### config.mk
export PLATFORM = ihp-sg13g2
export DESIGN_NAME = mu0_control
export DESIGN_NICKNAME = d
export VERILOG_FILES = /design/src/rtl/mu0_pkg.sv /design/src/rtl/mu0_decode.sv /design/src/rtl/mu0_control.sv
export SDC_FILE = /design/constraint.sdc
export NUM_CORES = 1
export LEC_CHECK = 0
export ABC_AREA = 0
export BUFFER_PORTS_ARGS = -buffer_cell sg13g2_buf_2
export CAP_MARGIN = 20
export CORE_AREA = 24 24 87 90
export CTS_CLUSTER_DIAMETER = 30
export DETAILED_ROUTE_END_ITERATION = 8
export DIE_AREA = 0 0 111 114
export GPL_ROUTABILITY_DRIVEN = 0
export PLACE_DENSITY_LB_ADDON = 0.05
export SLEW_MARGIN = 20
export SYNTH_ARGS = -nofsm -noshare
export SYNTH_HDL_FRONTEND = slang
export SYNTH_SLANG_ARGS = --single-unit
export TNS_END_PERCENT = 20
### constraint.sdc
create_clock -name clk -period 2.5 [get_ports clk]
set_input_delay 0.5 -clock clk [delete_from_list [all_inputs] [get_ports clk]]
set_output_delay 0.5 -clock clk [all_outputs]
set_load 0.005 [all_outputs]
### src/rtl/mu0_pkg.sv
// Shared MU0 controller definitions: state encoding, opcodes, ALU function codes,
// select encodings and the control-vector struct used by mu0_decode and mu0_control.
package mu0_pkg;

  typedef enum logic [1:0] {
    ST_FETCH = 2'd0,
    ST_EXEC  = 2'd1,
    ST_HALT  = 2'd2
  } state_e;

  localparam logic [3:0] OP_LDA = 4'h0;
  localparam logic [3:0] OP_STO = 4'h1;
  localparam logic [3:0] OP_ADD = 4'h2;
  localparam logic [3:0] OP_SUB = 4'h3;
  localparam logic [3:0] OP_JMP = 4'h4;
  localparam logic [3:0] OP_JGE = 4'h5;
  localparam logic [3:0] OP_JNE = 4'h6;
  localparam logic [3:0] OP_STP = 4'h7;

  localparam logic [1:0] FS_B   = 2'b00;
  localparam logic [1:0] FS_ADD = 2'b01;
  localparam logic [1:0] FS_SUB = 2'b10;
  localparam logic [1:0] FS_INC = 2'b11;

  localparam logic ADDR_PC   = 1'b0;
  localparam logic ADDR_IR   = 1'b1;
  localparam logic A_ACC     = 1'b0;
  localparam logic A_PC      = 1'b1;
  localparam logic B_MEM     = 1'b0;
  localparam logic B_IR      = 1'b1;
  localparam logic RNW_READ  = 1'b1;
  localparam logic RNW_WRITE = 1'b0;

  typedef struct packed {
    logic       ir_ce;
    logic       pc_ce;
    logic       acc_ce;
    logic       acc_oe;
    logic       addr_sel;
    logic       alu_a_sel;
    logic       alu_b_sel;
    logic [1:0] alu_fs;
    logic       mem_rq;
    logic       mem_rnw;
  } ctrl_t;

  function automatic ctrl_t ctrl_idle();
    ctrl_t c;
    c           = '0;
    c.mem_rnw   = RNW_READ;
    c.alu_fs    = FS_B;
    return c;
  endfunction

endpackage

### src/rtl/mu0_decode.sv
// Combinational EXEC-phase decoder: opcode plus accumulator flags to control vector.
module mu0_decode
  import mu0_pkg::*;
(
  input  logic [3:0] ir_opcode,
  input  logic       acc_15,
  input  logic       accz,
  output ctrl_t      ctrl
);

  always_comb begin
    ctrl = ctrl_idle();
    case (ir_opcode)
      OP_LDA: begin
        ctrl.addr_sel  = ADDR_IR;
        ctrl.mem_rq    = 1'b1;
        ctrl.mem_rnw   = RNW_READ;
        ctrl.alu_b_sel = B_MEM;
        ctrl.alu_fs    = FS_B;
        ctrl.acc_ce    = 1'b1;
      end
      OP_STO: begin
        ctrl.addr_sel  = ADDR_IR;
        ctrl.mem_rq    = 1'b1;
        ctrl.mem_rnw   = RNW_WRITE;
        ctrl.acc_oe    = 1'b1;
      end
      OP_ADD, OP_SUB: begin
        ctrl.addr_sel  = ADDR_IR;
        ctrl.mem_rq    = 1'b1;
        ctrl.mem_rnw   = RNW_READ;
        ctrl.alu_a_sel = A_ACC;
        ctrl.alu_b_sel = B_MEM;
        ctrl.alu_fs    = (ir_opcode == OP_ADD) ? FS_ADD : FS_SUB;
        ctrl.acc_ce    = 1'b1;
      end
      OP_JMP, OP_JGE, OP_JNE: begin
        ctrl.alu_b_sel = B_IR;
        ctrl.alu_fs    = FS_B;
        if (ir_opcode == OP_JGE)      ctrl.pc_ce = ~acc_15;
        else if (ir_opcode == OP_JNE) ctrl.pc_ce = ~accz;
        else                          ctrl.pc_ce = 1'b1;
      end
      default: ctrl = ctrl_idle();
    endcase
  end

endmodule

### src/rtl/mu0_control.sv
// MU0 fetch/execute sequencer with retired-instruction counter.
// Define MU0_WAIT_EN to stall on mem_rq && !mem_rdy; otherwise mem_rdy is ignored.
module mu0_control
  import mu0_pkg::*;
#(
  parameter int unsigned CNT_W = 16
) (
  input  logic             clk,
  input  logic             rst_n,
  input  logic [3:0]       ir_opcode,
  input  logic             acc_15,
  input  logic             accz,
  input  logic             mem_rdy,
  output logic             ir_ce,
  output logic             pc_ce,
  output logic             acc_ce,
  output logic             acc_oe,
  output logic             addr_sel,
  output logic             alu_a_sel,
  output logic             alu_b_sel,
  output logic [1:0]       alu_fs,
  output logic             mem_rq,
  output logic             mem_rnw,
  output logic             exec,
  output logic             halted,
  output logic [CNT_W-1:0] icount
);

  state_e           state_q, state_d;
  logic [CNT_W-1:0] icount_q, icount_d;
  ctrl_t            dec_ctrl;
  ctrl_t            ctrl;
  ctrl_t            out_ctrl;

  mu0_decode u_decode (
    .ir_opcode (ir_opcode),
    .acc_15    (acc_15),
    .accz      (accz),
    .ctrl      (dec_ctrl)
  );

`ifndef MU0_WAIT_EN
  logic unused_mem_rdy;
  assign unused_mem_rdy = mem_rdy;
`endif

  always_comb begin
    ctrl     = ctrl_idle();
    state_d  = state_q;
    icount_d = icount_q;
    case (state_q)
      ST_FETCH: begin
        ctrl.addr_sel  = ADDR_PC;
        ctrl.mem_rq    = 1'b1;
        ctrl.mem_rnw   = RNW_READ;
        ctrl.ir_ce     = 1'b1;
        ctrl.alu_a_sel = A_PC;
        ctrl.alu_fs    = FS_INC;
        ctrl.pc_ce     = 1'b1;
        state_d        = ST_EXEC;
      end
      ST_EXEC: begin
        ctrl     = dec_ctrl;
        state_d  = (ir_opcode == OP_STP) ? ST_HALT : ST_FETCH;
        icount_d = icount_q + CNT_W'(1);
      end
      ST_HALT: state_d = ST_HALT;
      default: state_d = ST_FETCH;
    endcase
`ifdef MU0_WAIT_EN
    // Stall keeps addresses/selects steady and only suppresses state and load enables.
    if (ctrl.mem_rq && !mem_rdy) begin
      state_d     = state_q;
      icount_d    = icount_q;
      ctrl.ir_ce  = 1'b0;
      ctrl.pc_ce  = 1'b0;
      ctrl.acc_ce = 1'b0;
    end
`endif
  end

  always_ff @(posedge clk or negedge rst_n) begin
    if (!rst_n) begin
      state_q  <= ST_FETCH;
      icount_q <= '0;
    end else begin
      state_q  <= state_d;
      icount_q <= icount_d;
    end
  end

  // Reset gates outputs combinationally so no enable escapes in the reset cycle.
  always_comb begin
    out_ctrl = rst_n ? ctrl : ctrl_idle();
  end

  assign ir_ce     = out_ctrl.ir_ce;
  assign pc_ce     = out_ctrl.pc_ce;
  assign acc_ce    = out_ctrl.acc_ce;
  assign acc_oe    = out_ctrl.acc_oe;
  assign addr_sel  = out_ctrl.addr_sel;
  assign alu_a_sel = out_ctrl.alu_a_sel;
  assign alu_b_sel = out_ctrl.alu_b_sel;
  assign alu_fs    = out_ctrl.alu_fs;
  assign mem_rq    = out_ctrl.mem_rq;
  assign mem_rnw   = out_ctrl.mem_rnw;
  assign exec      = rst_n && (state_q == ST_EXEC);
  assign halted    = rst_n && (state_q == ST_HALT);
  assign icount    = icount_q;

endmodule

==> results of run 1 <==
-- where the power goes --
| group | internal, uW | switching [uW] |
|---|---|---|
| clock | 42.1 | 59.6 |
| sequential | 474 | 40.3 |
| combinational | 97.7 | 80.2 |
-- worst register-to-register path, stage delays in order (launching register included) --
cell and delay [ps]:
dfrbpq_1 240, nand4_1 200, nor4_2 340, nand4_1 200, xnor2_1 120
-- Yosys cell counts (2+ instances only) --
cell / number / share of area
xnor2_1: 11 / 0.10
nor2b_1: 5 / 0.029
nand3_1: 3 / 0.017
nor2_1: 5 / 0.023
xor2_1: 5 / 0.046
nand4_1: 5 / 0.035
nand2_1: 10 / 0.046
dfrbpq_1: 18 / 0.56
nand2b_1: 2 / 0.012
a21o_1: 2 / 0.016
inv_1: 5 / 0.017
and2_1: 6 / 0.035
-- worst max-delay path by stage --
stage                end  depth (start not counted)  slack, ps
2_1_floorplan  alu_fs[0]                          4       1100
3_3_place_gp   alu_fs[0]                          6        860
3_5_place_dp       pc_ce                          5        870
4_1_cts        alu_fs[0]                          6        770
5_1_grt        alu_fs[0]                          6        630
6_report       alu_fs[0]                          6        790
-- through the flow --
stage,setup slack [ps],hold slack (ps),std cells
global placement,864.6,270.8,123
finish,793.9,283.0,130
global route,631.6,305.4,130
CTS,769.7,286.7,130
detailed placement,869.1,271.7,123
floorplan,1103,256.9,85
-- state kept, by name, indices dropped and copies added (netlist names) --
register	cells
icount	16
state_q	2
-- cells by family after synthesis --
logic type | synth area share
buffers and inverters | 0.02192
XOR/XNOR | 0.1476
AND/OR/NAND/NOR | 0.2411
flip-flops | 0.5606
AO/OA/AOI/OAI | 0.02881
-- per-layer routing --
metal   wire (um)  vias to the layer above  global-route usage
Metal5          0                        -                   0
Metal4         10                        0                   0
Metal3       1637                        2             0.06564
Metal2       1354                      300             0.07752
Metal1          -                      382                   -
-- area by class of cell --
cell class	instances	share of cell area
Sequential cell	18	0.4475
Multi-Input combinational cell	61	0.3333
Timing Repair Buffer	39	0.1768
Clock buffer	5	0.02302
Inverter	5	0.01381
Clock inverter	2	0.005525
-- placed cells by master, fill, tap and decap left out, types with 5 or more instances in the layout --
cell type,n
buf_2,41
dfrbpq_1,18
xnor2_1,11
nand2_1,10
inv_1,7
and2_1,6
nor2_1,5
nor2b_1,5
nand4_1,5
xor2_1,5
==> results.sh, run 1 <==
export IMPL_status="complete, no violations"
export IMPL_layout_area_seq_um2=881.8
export IMPL_path_buf_inv=2
export IMPL_synth_avg_cell_area_um2=18.51
export IMPL_worstSetupStartpointType="flip-flop"
export IMPL_path_cells="nor2b_1 > nand2_1 > or3_1 > inv_1 > a21o_1 > buf_2"
export IMPL_drt_pass1_iter_count=4
export IMPL_dieArea_um2=12650
export IMPL_synthFlopType="dfrbpq_1"
export IMPL_slew_violations=0
export IMPL_maxSlewHeadroom=0.8707
export IMPL_ctsResizeCount=0
export IMPL_post_dp_hpwl_um=2514
export IMPL_hp_class="flip-flop to flip-flop"
export IMPL_clockBufferDepth=2
export IMPL_period_needed_ps=1706
export IMPL_die_x_um=111
export IMPL_critPathMaxFanout=6
export IMPL_boundaryPins=38
export IMPL_areaGrowthSynthToFinish_pct=25.26
export IMPL_final_antenna_net_count=0
export IMPL_startpoint="state_q[0]"
export IMPL_clk_pin_slew_ps=50
export IMPL_detailed_place_area_um2=1914
export IMPL_multi_input_area_um2=656.8
export IMPL_fin_crit_sh=0.6824
export IMPL_drc_errors=0
export IMPL_overflow=0
export IMPL_fanout_violations=0
export IMPL_drive_gt1_frac=0.3231
export IMPL_vias_per_cell=5.262
export IMPL_cts_root_buffer="buf_2"
export IMPL_setup_viol=0
export IMPL_ir_worst_vdd_v=0.002874
export IMPL_synth_distinct_cells=20
export IMPL_cts_sinks=18
export IMPL_synthCells=85
export IMPL_grt_usage=0.03550
export IMPL_ctsHoldBuffers=0
export IMPL_synth_seq_cells=18
export IMPL_fin_skew_ps=4.507
export IMPL_synthesis_nets=94
export IMPL_die_y_um=114
export IMPL_rsz0062_at_grt="false"
export IMPL_min_path_cells=1
export IMPL_stdcell_area_um2=1970
export IMPL_grt_pass1_vias=750
export IMPL_num_rows=16
export IMPL_antenna_found_initial=0
export IMPL_hold_start="icount[15]"
export IMPL_initial_core_util=0.4136
export IMPL_cts_tree="built"
export IMPL_via_count=684
export IMPL_crit_required_ps=2000
export IMPL_cap_violations=0
export IMPL_r2r_start="icount[0]"
export IMPL_cpLargestDelayFamily="simple AND/OR/NAND/NOR gates"
export IMPL_holdPathEnd="icount[15]"
export IMPL_synth_area_um2=1573
export IMPL_fill_cells=225
export IMPL_cp_end_kind="output pin"
export IMPL_tns_ps=0
export IMPL_num_antenna_cells=0
export IMPL_grt_max_degree=9
export IMPL_cp_slowest_cell="nor2b_1"
export IMPL_drt_iter0_drc=36
export IMPL_core_area_um2=3803
export IMPL_yosysSeqAreaShare=0.5606
export IMPL_grt_first_pass_wirelength_um=4766
export IMPL_p_leak_uw=0.1229
export IMPL_r2r_slack_ps=1290
export IMPL_cts_setup_buffers=0
export IMPL_wl_um=3001
export IMPL_p_per_area_nw_per_um2=402.7
export IMPL_r2r_cells=4
export IMPL_ys_warnings_count=1
export IMPL_crit_arrival_ps=1210
export IMPL_numCtsBuffers=5
export IMPL_hold_viol_final=0
export IMPL_wl_per_cell_um=23.08
export IMPL_worstSetupPathType="flip-flop to output pin"
export IMPL_clock_latency_ps=180
export IMPL_power_uw=793.5
export IMPL_h_tree_depth=2
export IMPL_n_tap_cell=0
export IMPL_r2r_end="icount[15]"
export IMPL_final_util=0.5181
export IMPL_max_freq_mhz=586.1
export IMPL_worst_slew_pin_slew_ps=324.3
export IMPL_portBuffers=36
export IMPL_slowest_delay_ps=250
export IMPL_nets=139
(Power assumes the default switching activity.)
==> run 2: changes to the inputs <==
--- a/config.mk
+++ b/config.mk
@@ -5,7 +5,7 @@
 export SDC_FILE = /design/constraint.sdc
 export NUM_CORES = 1
 export LEC_CHECK = 0
-export ABC_AREA = 0
+export ABC_AREA = 1
 export BUFFER_PORTS_ARGS = -buffer_cell sg13g2_buf_2
 export CAP_MARGIN = 20
 export CORE_AREA = 24 24 87 90
==> constraint.sdc (replaced) <==
create_clock -name clk -period 1.5 [get_ports clk]
set_input_delay 0.3 -clock clk [delete_from_list [all_inputs] [get_ports clk]]
set_output_delay 0.3 -clock clk [all_outputs]
set_load 0.005 [all_outputs]
==> run 2 against run 1 <==
Combinational power decreased by 88%. Clock skew decreased by 0.60 ps. Critical path depth increased by 1. Critical path type unchanged.
==> results.sh, run 2 <==
export IMPL_clk_pin_slew_ps=50
export IMPL_antenna_found_initial=0
export IMPL_tns_ps=0
export IMPL_synthesis_nets=96
export IMPL_r2r_start="state_q[1]"
export IMPL_grtUsagemetal2=0.07675
export IMPL_status="complete, no violations"
export IMPL_grt_busiest_layer="Metal2"
export IMPL_slew_violations=0
export IMPL_p_per_area_nw_per_um2=418.7
export IMPL_die_x_um=111
export IMPL_mostFrequentLayoutCells="42 x buf_2, 17 x dfrbpq_1, 15 x inv_1"
export IMPL_die_y_um=114
export IMPL_grt_usage=0.03558
export IMPL_largest_reg_flops=16
export IMPL_cts_sinks=18
export IMPL_vias_per_cell=5.065
export IMPL_ctsHoldBuffers=0
export IMPL_clockBufferDepth=2
export IMPL_cap_violations=0
export IMPL_crit_required_ps=1200
export IMPL_wl_per_cell_um=22.26
export IMPL_boundaryPins=38
export IMPL_r2r_end="icount[15]"
export IMPL_drt_pass1_iter_count=4
export IMPL_hold_viol_final=0
export IMPL_worstSetupPathType="flip-flop to output pin"
export IMPL_holdPathEnd="state_q[0]"
export IMPL_r2r_cells=10
export IMPL_grt_util_metal4=0
export IMPL_synthTopCellsByCount="18 x dfrbpq_1, 14 x inv_1, 8 x nor2_1"
export IMPL_numCtsBuffers=5
export IMPL_synthFlopType="dfrbpq_1"
export IMPL_period_needed_ps=1356
export IMPL_stdcell_area_um2=1990
export IMPL_p_leak_uw=0.1231
export IMPL_hp_class="flip-flop to flip-flop"
export IMPL_fin_crit_sh=0.9039
export IMPL_cts_tree="built"
export IMPL_final_common_cell="buf_2"
export IMPL_hold_start="state_q[0]"
export IMPL_worstSetupStartpointType="flip-flop"
export IMPL_h_tree_depth=2
export IMPL_dieArea_um2=12650
export IMPL_detailed_place_area_um2=1878
export IMPL_clock_latency_ps=180
export IMPL_r2r_slack_ps=150
export IMPL_min_path_cells=1
export IMPL_n_tap_cell=0
export IMPL_drt_iter0_drc=19
export IMPL_critPathMaxFanout=3
export IMPL_synth_seq_cells=18
export IMPL_initial_core_util=0.4003
export IMPL_drc_errors=0
export IMPL_fanout_violations=0
export IMPL_grt_use_metal3=0.06650
export IMPL_post_dp_hpwl_um=2508
export IMPL_synthCells=87
export IMPL_wl_um=3072
export IMPL_yosys_area_top_type="dfrbpq_1"
export IMPL_num_antenna_cells=0
export IMPL_synth_top_area_frac=0.5793
export IMPL_cp_end_kind="output pin"
export IMPL_num_rows=16
export IMPL_areaGrowthSynthToFinish_pct=30.75
export IMPL_yosysMostFrequentCell="dfrbpq_1"
export IMPL_dp_cells=127
export IMPL_yosysSeqAreaShare=0.5793
export IMPL_grt_first_pass_wirelength_um=4694
export IMPL_setup_viol=0
export IMPL_maxSlewHeadroom=0.9101
export IMPL_ys_warnings_count=1
export IMPL_synth_distinct_cells=21
export IMPL_portBuffers=36
export IMPL_worst_slew_pin_slew_ps=225.3
export IMPL_drive_gt1_frac=0.3768
export IMPL_via_count=699
export IMPL_overflow=0
export IMPL_stdcell_count=138
export IMPL_nets=147
export IMPL_rsz0062_at_grt="false"
export IMPL_cts_root_buffer="buf_2"
export IMPL_core_area_um2=3803
export IMPL_grt_max_degree=9
export IMPL_crit_arrival_ps=1060
export IMPL_ir_worst_vdd_v=0.001394
export IMPL_grt_pass1_vias=748
export IMPL_max_freq_mhz=737.6
export IMPL_synth_area_um2=1522
export IMPL_synth_avg_cell_area_um2=17.50
export IMPL_synth_area_top_cells="dfrbpq_1 58%, xor2_1 5.7%, inv_1 5.0%"
export IMPL_final_antenna_net_count=0
export IMPL_fin_skew_ps=3.911
==> run 2: cell count changes after synthesis, moves of 2 or more <==
cell,delta
nor3_2,+2
nor2_2,+2
inv_1,+9
a21oi_1,+4
nand2_1,-3
nor2_1,+3
nand4_1,-3
o21ai_1,+2
nand2b_1,-2
xnor2_1,-6
and2_1,-5
==> run 2: timing repair <==
item | CTS | global route
setup buffers | 0 | 4
pin swaps | 0 | 1
endpoints found under the setup margin | 3 | 9
gates resized for setup | 1 | 3
==> run 2: final cells by class <==
cell class / count / area, um^2
Sequential cell: 18 / 883.6
Timing Repair Buffer: 45 / 401.0
Clock inverter: 2 / 10.89
Fill cell: 223 / 1813
Multi-Input combinational cell: 53 / 564.3
Clock buffer: 5 / 45.36
Inverter: 15 / 85.28
==> run 2: layer usage <==
metal / wire length (um) / vias up
Metal1: - / 389
Metal2: 1459 / 302
Metal3: 1577 / 8
Metal4: 35 / 0
Metal5: 0 / -
==> run 2: cell families after synthesis <==
family                 share of synthesized area
AND/OR/NAND/NOR                           0.1907
flip-flops                                0.5793
buffers and inverters                    0.05960
XOR/XNOR                                  0.1049
AO/OA/AOI/OAI                            0.06553
==> run 2: worst max path at each step <==
| stage | end | slack [ps] | cells past startpoint | startpoint |
|---|---|---|---|---|
| CTS | icount[15] | 40 | 7 | icount[0] |
| detailed placement | icount[15] | 60 | 7 | icount[0] |
| finish | alu_fs[0] | 140 | 7 | state_q[0] |
| global route | icount[15] | 10 | 10 | state_q[1] |
| floorplan | icount[15] | 90 | 7 | icount[0] |
| global placement | icount[15] | 90 | 8 | state_q[1] |
==> run 2: stage by stage <==
| step | hold slack (ps) | power [uW] | setup slack, ps | util |
|---|---|---|---|---|
| floorplan | 256.1 | 656.4 | 87.52 | - |
| global placement | 279.8 | 672.3 | 89.26 | 0.4938 |
| detailed placement | 280.5 | 672.7 | 63.10 | 0.4938 |
| CTS | 296.2 | 838.3 | 41.74 | 0.5115 |
| global route | 305.5 | 858.6 | 13.80 | 0.5234 |
| finish | 280.1 | 833.3 | 144.2 | 0.5234 |
==> run 2: where the power goes <==
| part | internal, uW | switching [uW] | total (uW) |
|---|---|---|---|
| Combinational | 8.35 | 13.3 | 21.6 |
| Sequential | 641 | 0 | 641 |
| Clock | 70.1 | 101 | 171 |
==> run 2: critical path: stages, from the launching register on <==
cell and delay (ps):
dfrbpq_2 200, inv_1 50, nor2_2 80, inv_1 70, nor4_2 180, buf_1 120, a21o_1 100, buf_2 80
==> run 3: changes to the inputs <==
--- a/config.mk
+++ b/config.mk
@@ -7,14 +7,15 @@
 export LEC_CHECK = 0
 export ABC_AREA = 1
 export BUFFER_PORTS_ARGS = -buffer_cell sg13g2_buf_2
-export CAP_MARGIN = 20
-export CORE_AREA = 24 24 87 90
+export CELL_PAD_IN_SITES_DETAIL_PLACEMENT = 1
+export CELL_PAD_IN_SITES_GLOBAL_PLACEMENT = 1
+export CORE_MARGIN = 24
+export CORE_UTILIZATION = 33
 export CTS_CLUSTER_DIAMETER = 30
 export DETAILED_ROUTE_END_ITERATION = 8
-export DIE_AREA = 0 0 111 114
 export GPL_ROUTABILITY_DRIVEN = 0
 export PLACE_DENSITY_LB_ADDON = 0.05
-export SLEW_MARGIN = 20
+export SLEW_MARGIN = 15
 export SYNTH_ARGS = -nofsm -noshare
 export SYNTH_HDL_FRONTEND = slang
 export SYNTH_SLANG_ARGS = --single-unit
==> run 3 against run 2 <==
Combinational power up 2%. Largest power group unchanged. Global-route usage rose by 0.14 points. Critical path type is now flip-flop to flip-flop. Critical path depth up 2. Non-clock buffer count fell by 2. Flip-flop and latch count unchanged.
==> results.sh, run 3 (synthesized netlist as in run 2, its figures left out) <==
export IMPL_crit_required_ps=1570
export IMPL_grt_first_pass_wirelength_um=5191
export IMPL_vias_per_cell=5.059
export IMPL_hp_class="flip-flop to flip-flop"
export IMPL_crit_arrival_ps=1430
export IMPL_hold_slack_ps=297.6
export IMPL_wl_metal2_um=1684
export IMPL_largest_reg_flops=16
export IMPL_r2r_start="state_q[1]"
export IMPL_drc_errors=0
export IMPL_num_antenna_cells=0
export IMPL_drt_iter0_drc=27
export IMPL_r2r_slack_ps=140
export IMPL_portBuffers=36
export IMPL_startpoint="state_q[1]"
export IMPL_drt_pass1_iter_count=3
export IMPL_detailed_place_area_um2=1878
export IMPL_n_tap_cell=0
export IMPL_fin_skew_ps=5.159
export IMPL_fill_cells=314
export IMPL_nets=145
export IMPL_grt_pass1_vias=771
export IMPL_grt_usage=0.03694
export IMPL_worstSetupStartpointType="flip-flop"
export IMPL_hold_viol_final=0
export IMPL_overflow=0
export IMPL_drive_gt1_frac=0.3676
export IMPL_wl_per_cell_um=24.89
export IMPL_status="complete, no violations"
export IMPL_ir_worst_vdd_v=0.001982
export IMPL_ctsHoldBuffers=0
export IMPL_fanout_violations=0
export IMPL_rsz0062_at_grt="true"
export IMPL_grt_max_degree=9
export IMPL_maxSlewHeadroom=0.9091
export IMPL_cp_end_kind="flip-flop"
export IMPL_areaGrowthSynthToFinish_pct=29.56
export IMPL_worstSetupPathType="flip-flop to flip-flop"
export IMPL_worst_slew_pin_slew_ps=228.0
export IMPL_period_needed_ps=1360
export IMPL_clk_pin_slew_ps=60
export IMPL_setup_viol=0
export IMPL_wl_um=3385
export IMPL_stdcell_count=136
export IMPL_clock_latency_ps=190
export IMPL_dp_cells=127
export IMPL_slew_violations=0
export IMPL_cts_sinks=18
export IMPL_cts_root_buffer="buf_2"
export IMPL_via_count=688
export IMPL_antenna_found_initial=0
export IMPL_critPathMaxFanout=4
export IMPL_numCtsBuffers=5
export IMPL_h_tree_depth=2
export IMPL_final_common_cell="buf_2"
export IMPL_die_y_um=115.9
export IMPL_cap_violations=0
export IMPL_die_x_um=115.9
export IMPL_stdcell_area_um2=1972
export IMPL_hold_start="state_q[0]"
export IMPL_clockBufferDepth=2
export IMPL_route_metal3_wl_um=1701
export IMPL_boundaryPins=38
export IMPL_post_dp_hpwl_um=2842
export IMPL_p_per_area_nw_per_um2=426.0
export IMPL_final_util=0.4535
export IMPL_p_leak_uw=0.1449
export IMPL_cts_tree="built"
export IMPL_core_area_um2=4349
export IMPL_final_antenna_net_count=0
export IMPL_num_rows=17
export IMPL_mostFrequentLayoutCells="41 x buf_2, 18 x dfrbpq_1, 15 x inv_1"
export IMPL_fin_crit_sh=0.9067
export IMPL_max_freq_mhz=735.2
export IMPL_dieArea_um2=13440
export IMPL_initial_core_util=0.3500
export IMPL_routed_wl_metal4_um=0
run 3: layer usage:
layer,GRT usage,share of wire
Metal2,0.08239,0.50
Metal3,0.06682,0.50
Metal4,0,0
Metal5,0,0
run 3: path summary, 6_finish.rpt:
path / to / depth (start not counted)
max: icount[15] / 9
min: state_q[0] / 1
max reg2reg: icount[15] / 9
min reg2reg: state_q[0] / 1
max in group asynchronous: icount[13] / 3
min in group asynchronous: icount[11] / 2
run 3: stage by stage:
stage	total power (uW)	setup WS, ps	TNS [ps]
6_report	840.1	139.9	0
3_3_place_gp	672.7	85.32	0
4_1_cts	848.5	26.45	0
3_5_place_dp	673.3	52.86	0
5_1_grt	870.4	-11.61	-11.61
2_1_floorplan	656.4	87.52	0
run 3: timing repair:
item,4_1_cts,5_1_grt
endpoints found under the setup margin,4,8
gates resized for setup,1,2
setup buffers,0,2
run 3: critical path: stages, from the launching register on:
cell and delay, ps:
dfrbpq_1 220, inv_2 30, nand3_1 140, nor2_2 130
nand4_1 180, nor3_2 110, nand4_1 110, buf_4 110
nor3_2 90, xnor2_1 100
run 3: layout make-up:
class                           instances  area, um^2  share of cell area
Clock inverter                          2       10.89            0.005520
Inverter                               15       85.28             0.04324
Clock buffer                            5       45.36             0.02300
Timing Repair Buffer                   43       384.7              0.1950
Sequential cell                        18       881.8              0.4471
Multi-Input combinational cell         53       564.3              0.2861
run 3: power breakdown:
group	total (uW)	internal, uW	switching, uW
logic	22.1	8.35	13.7
registers	640	640	0
clock network	178	70.3	107
total	840	719	121
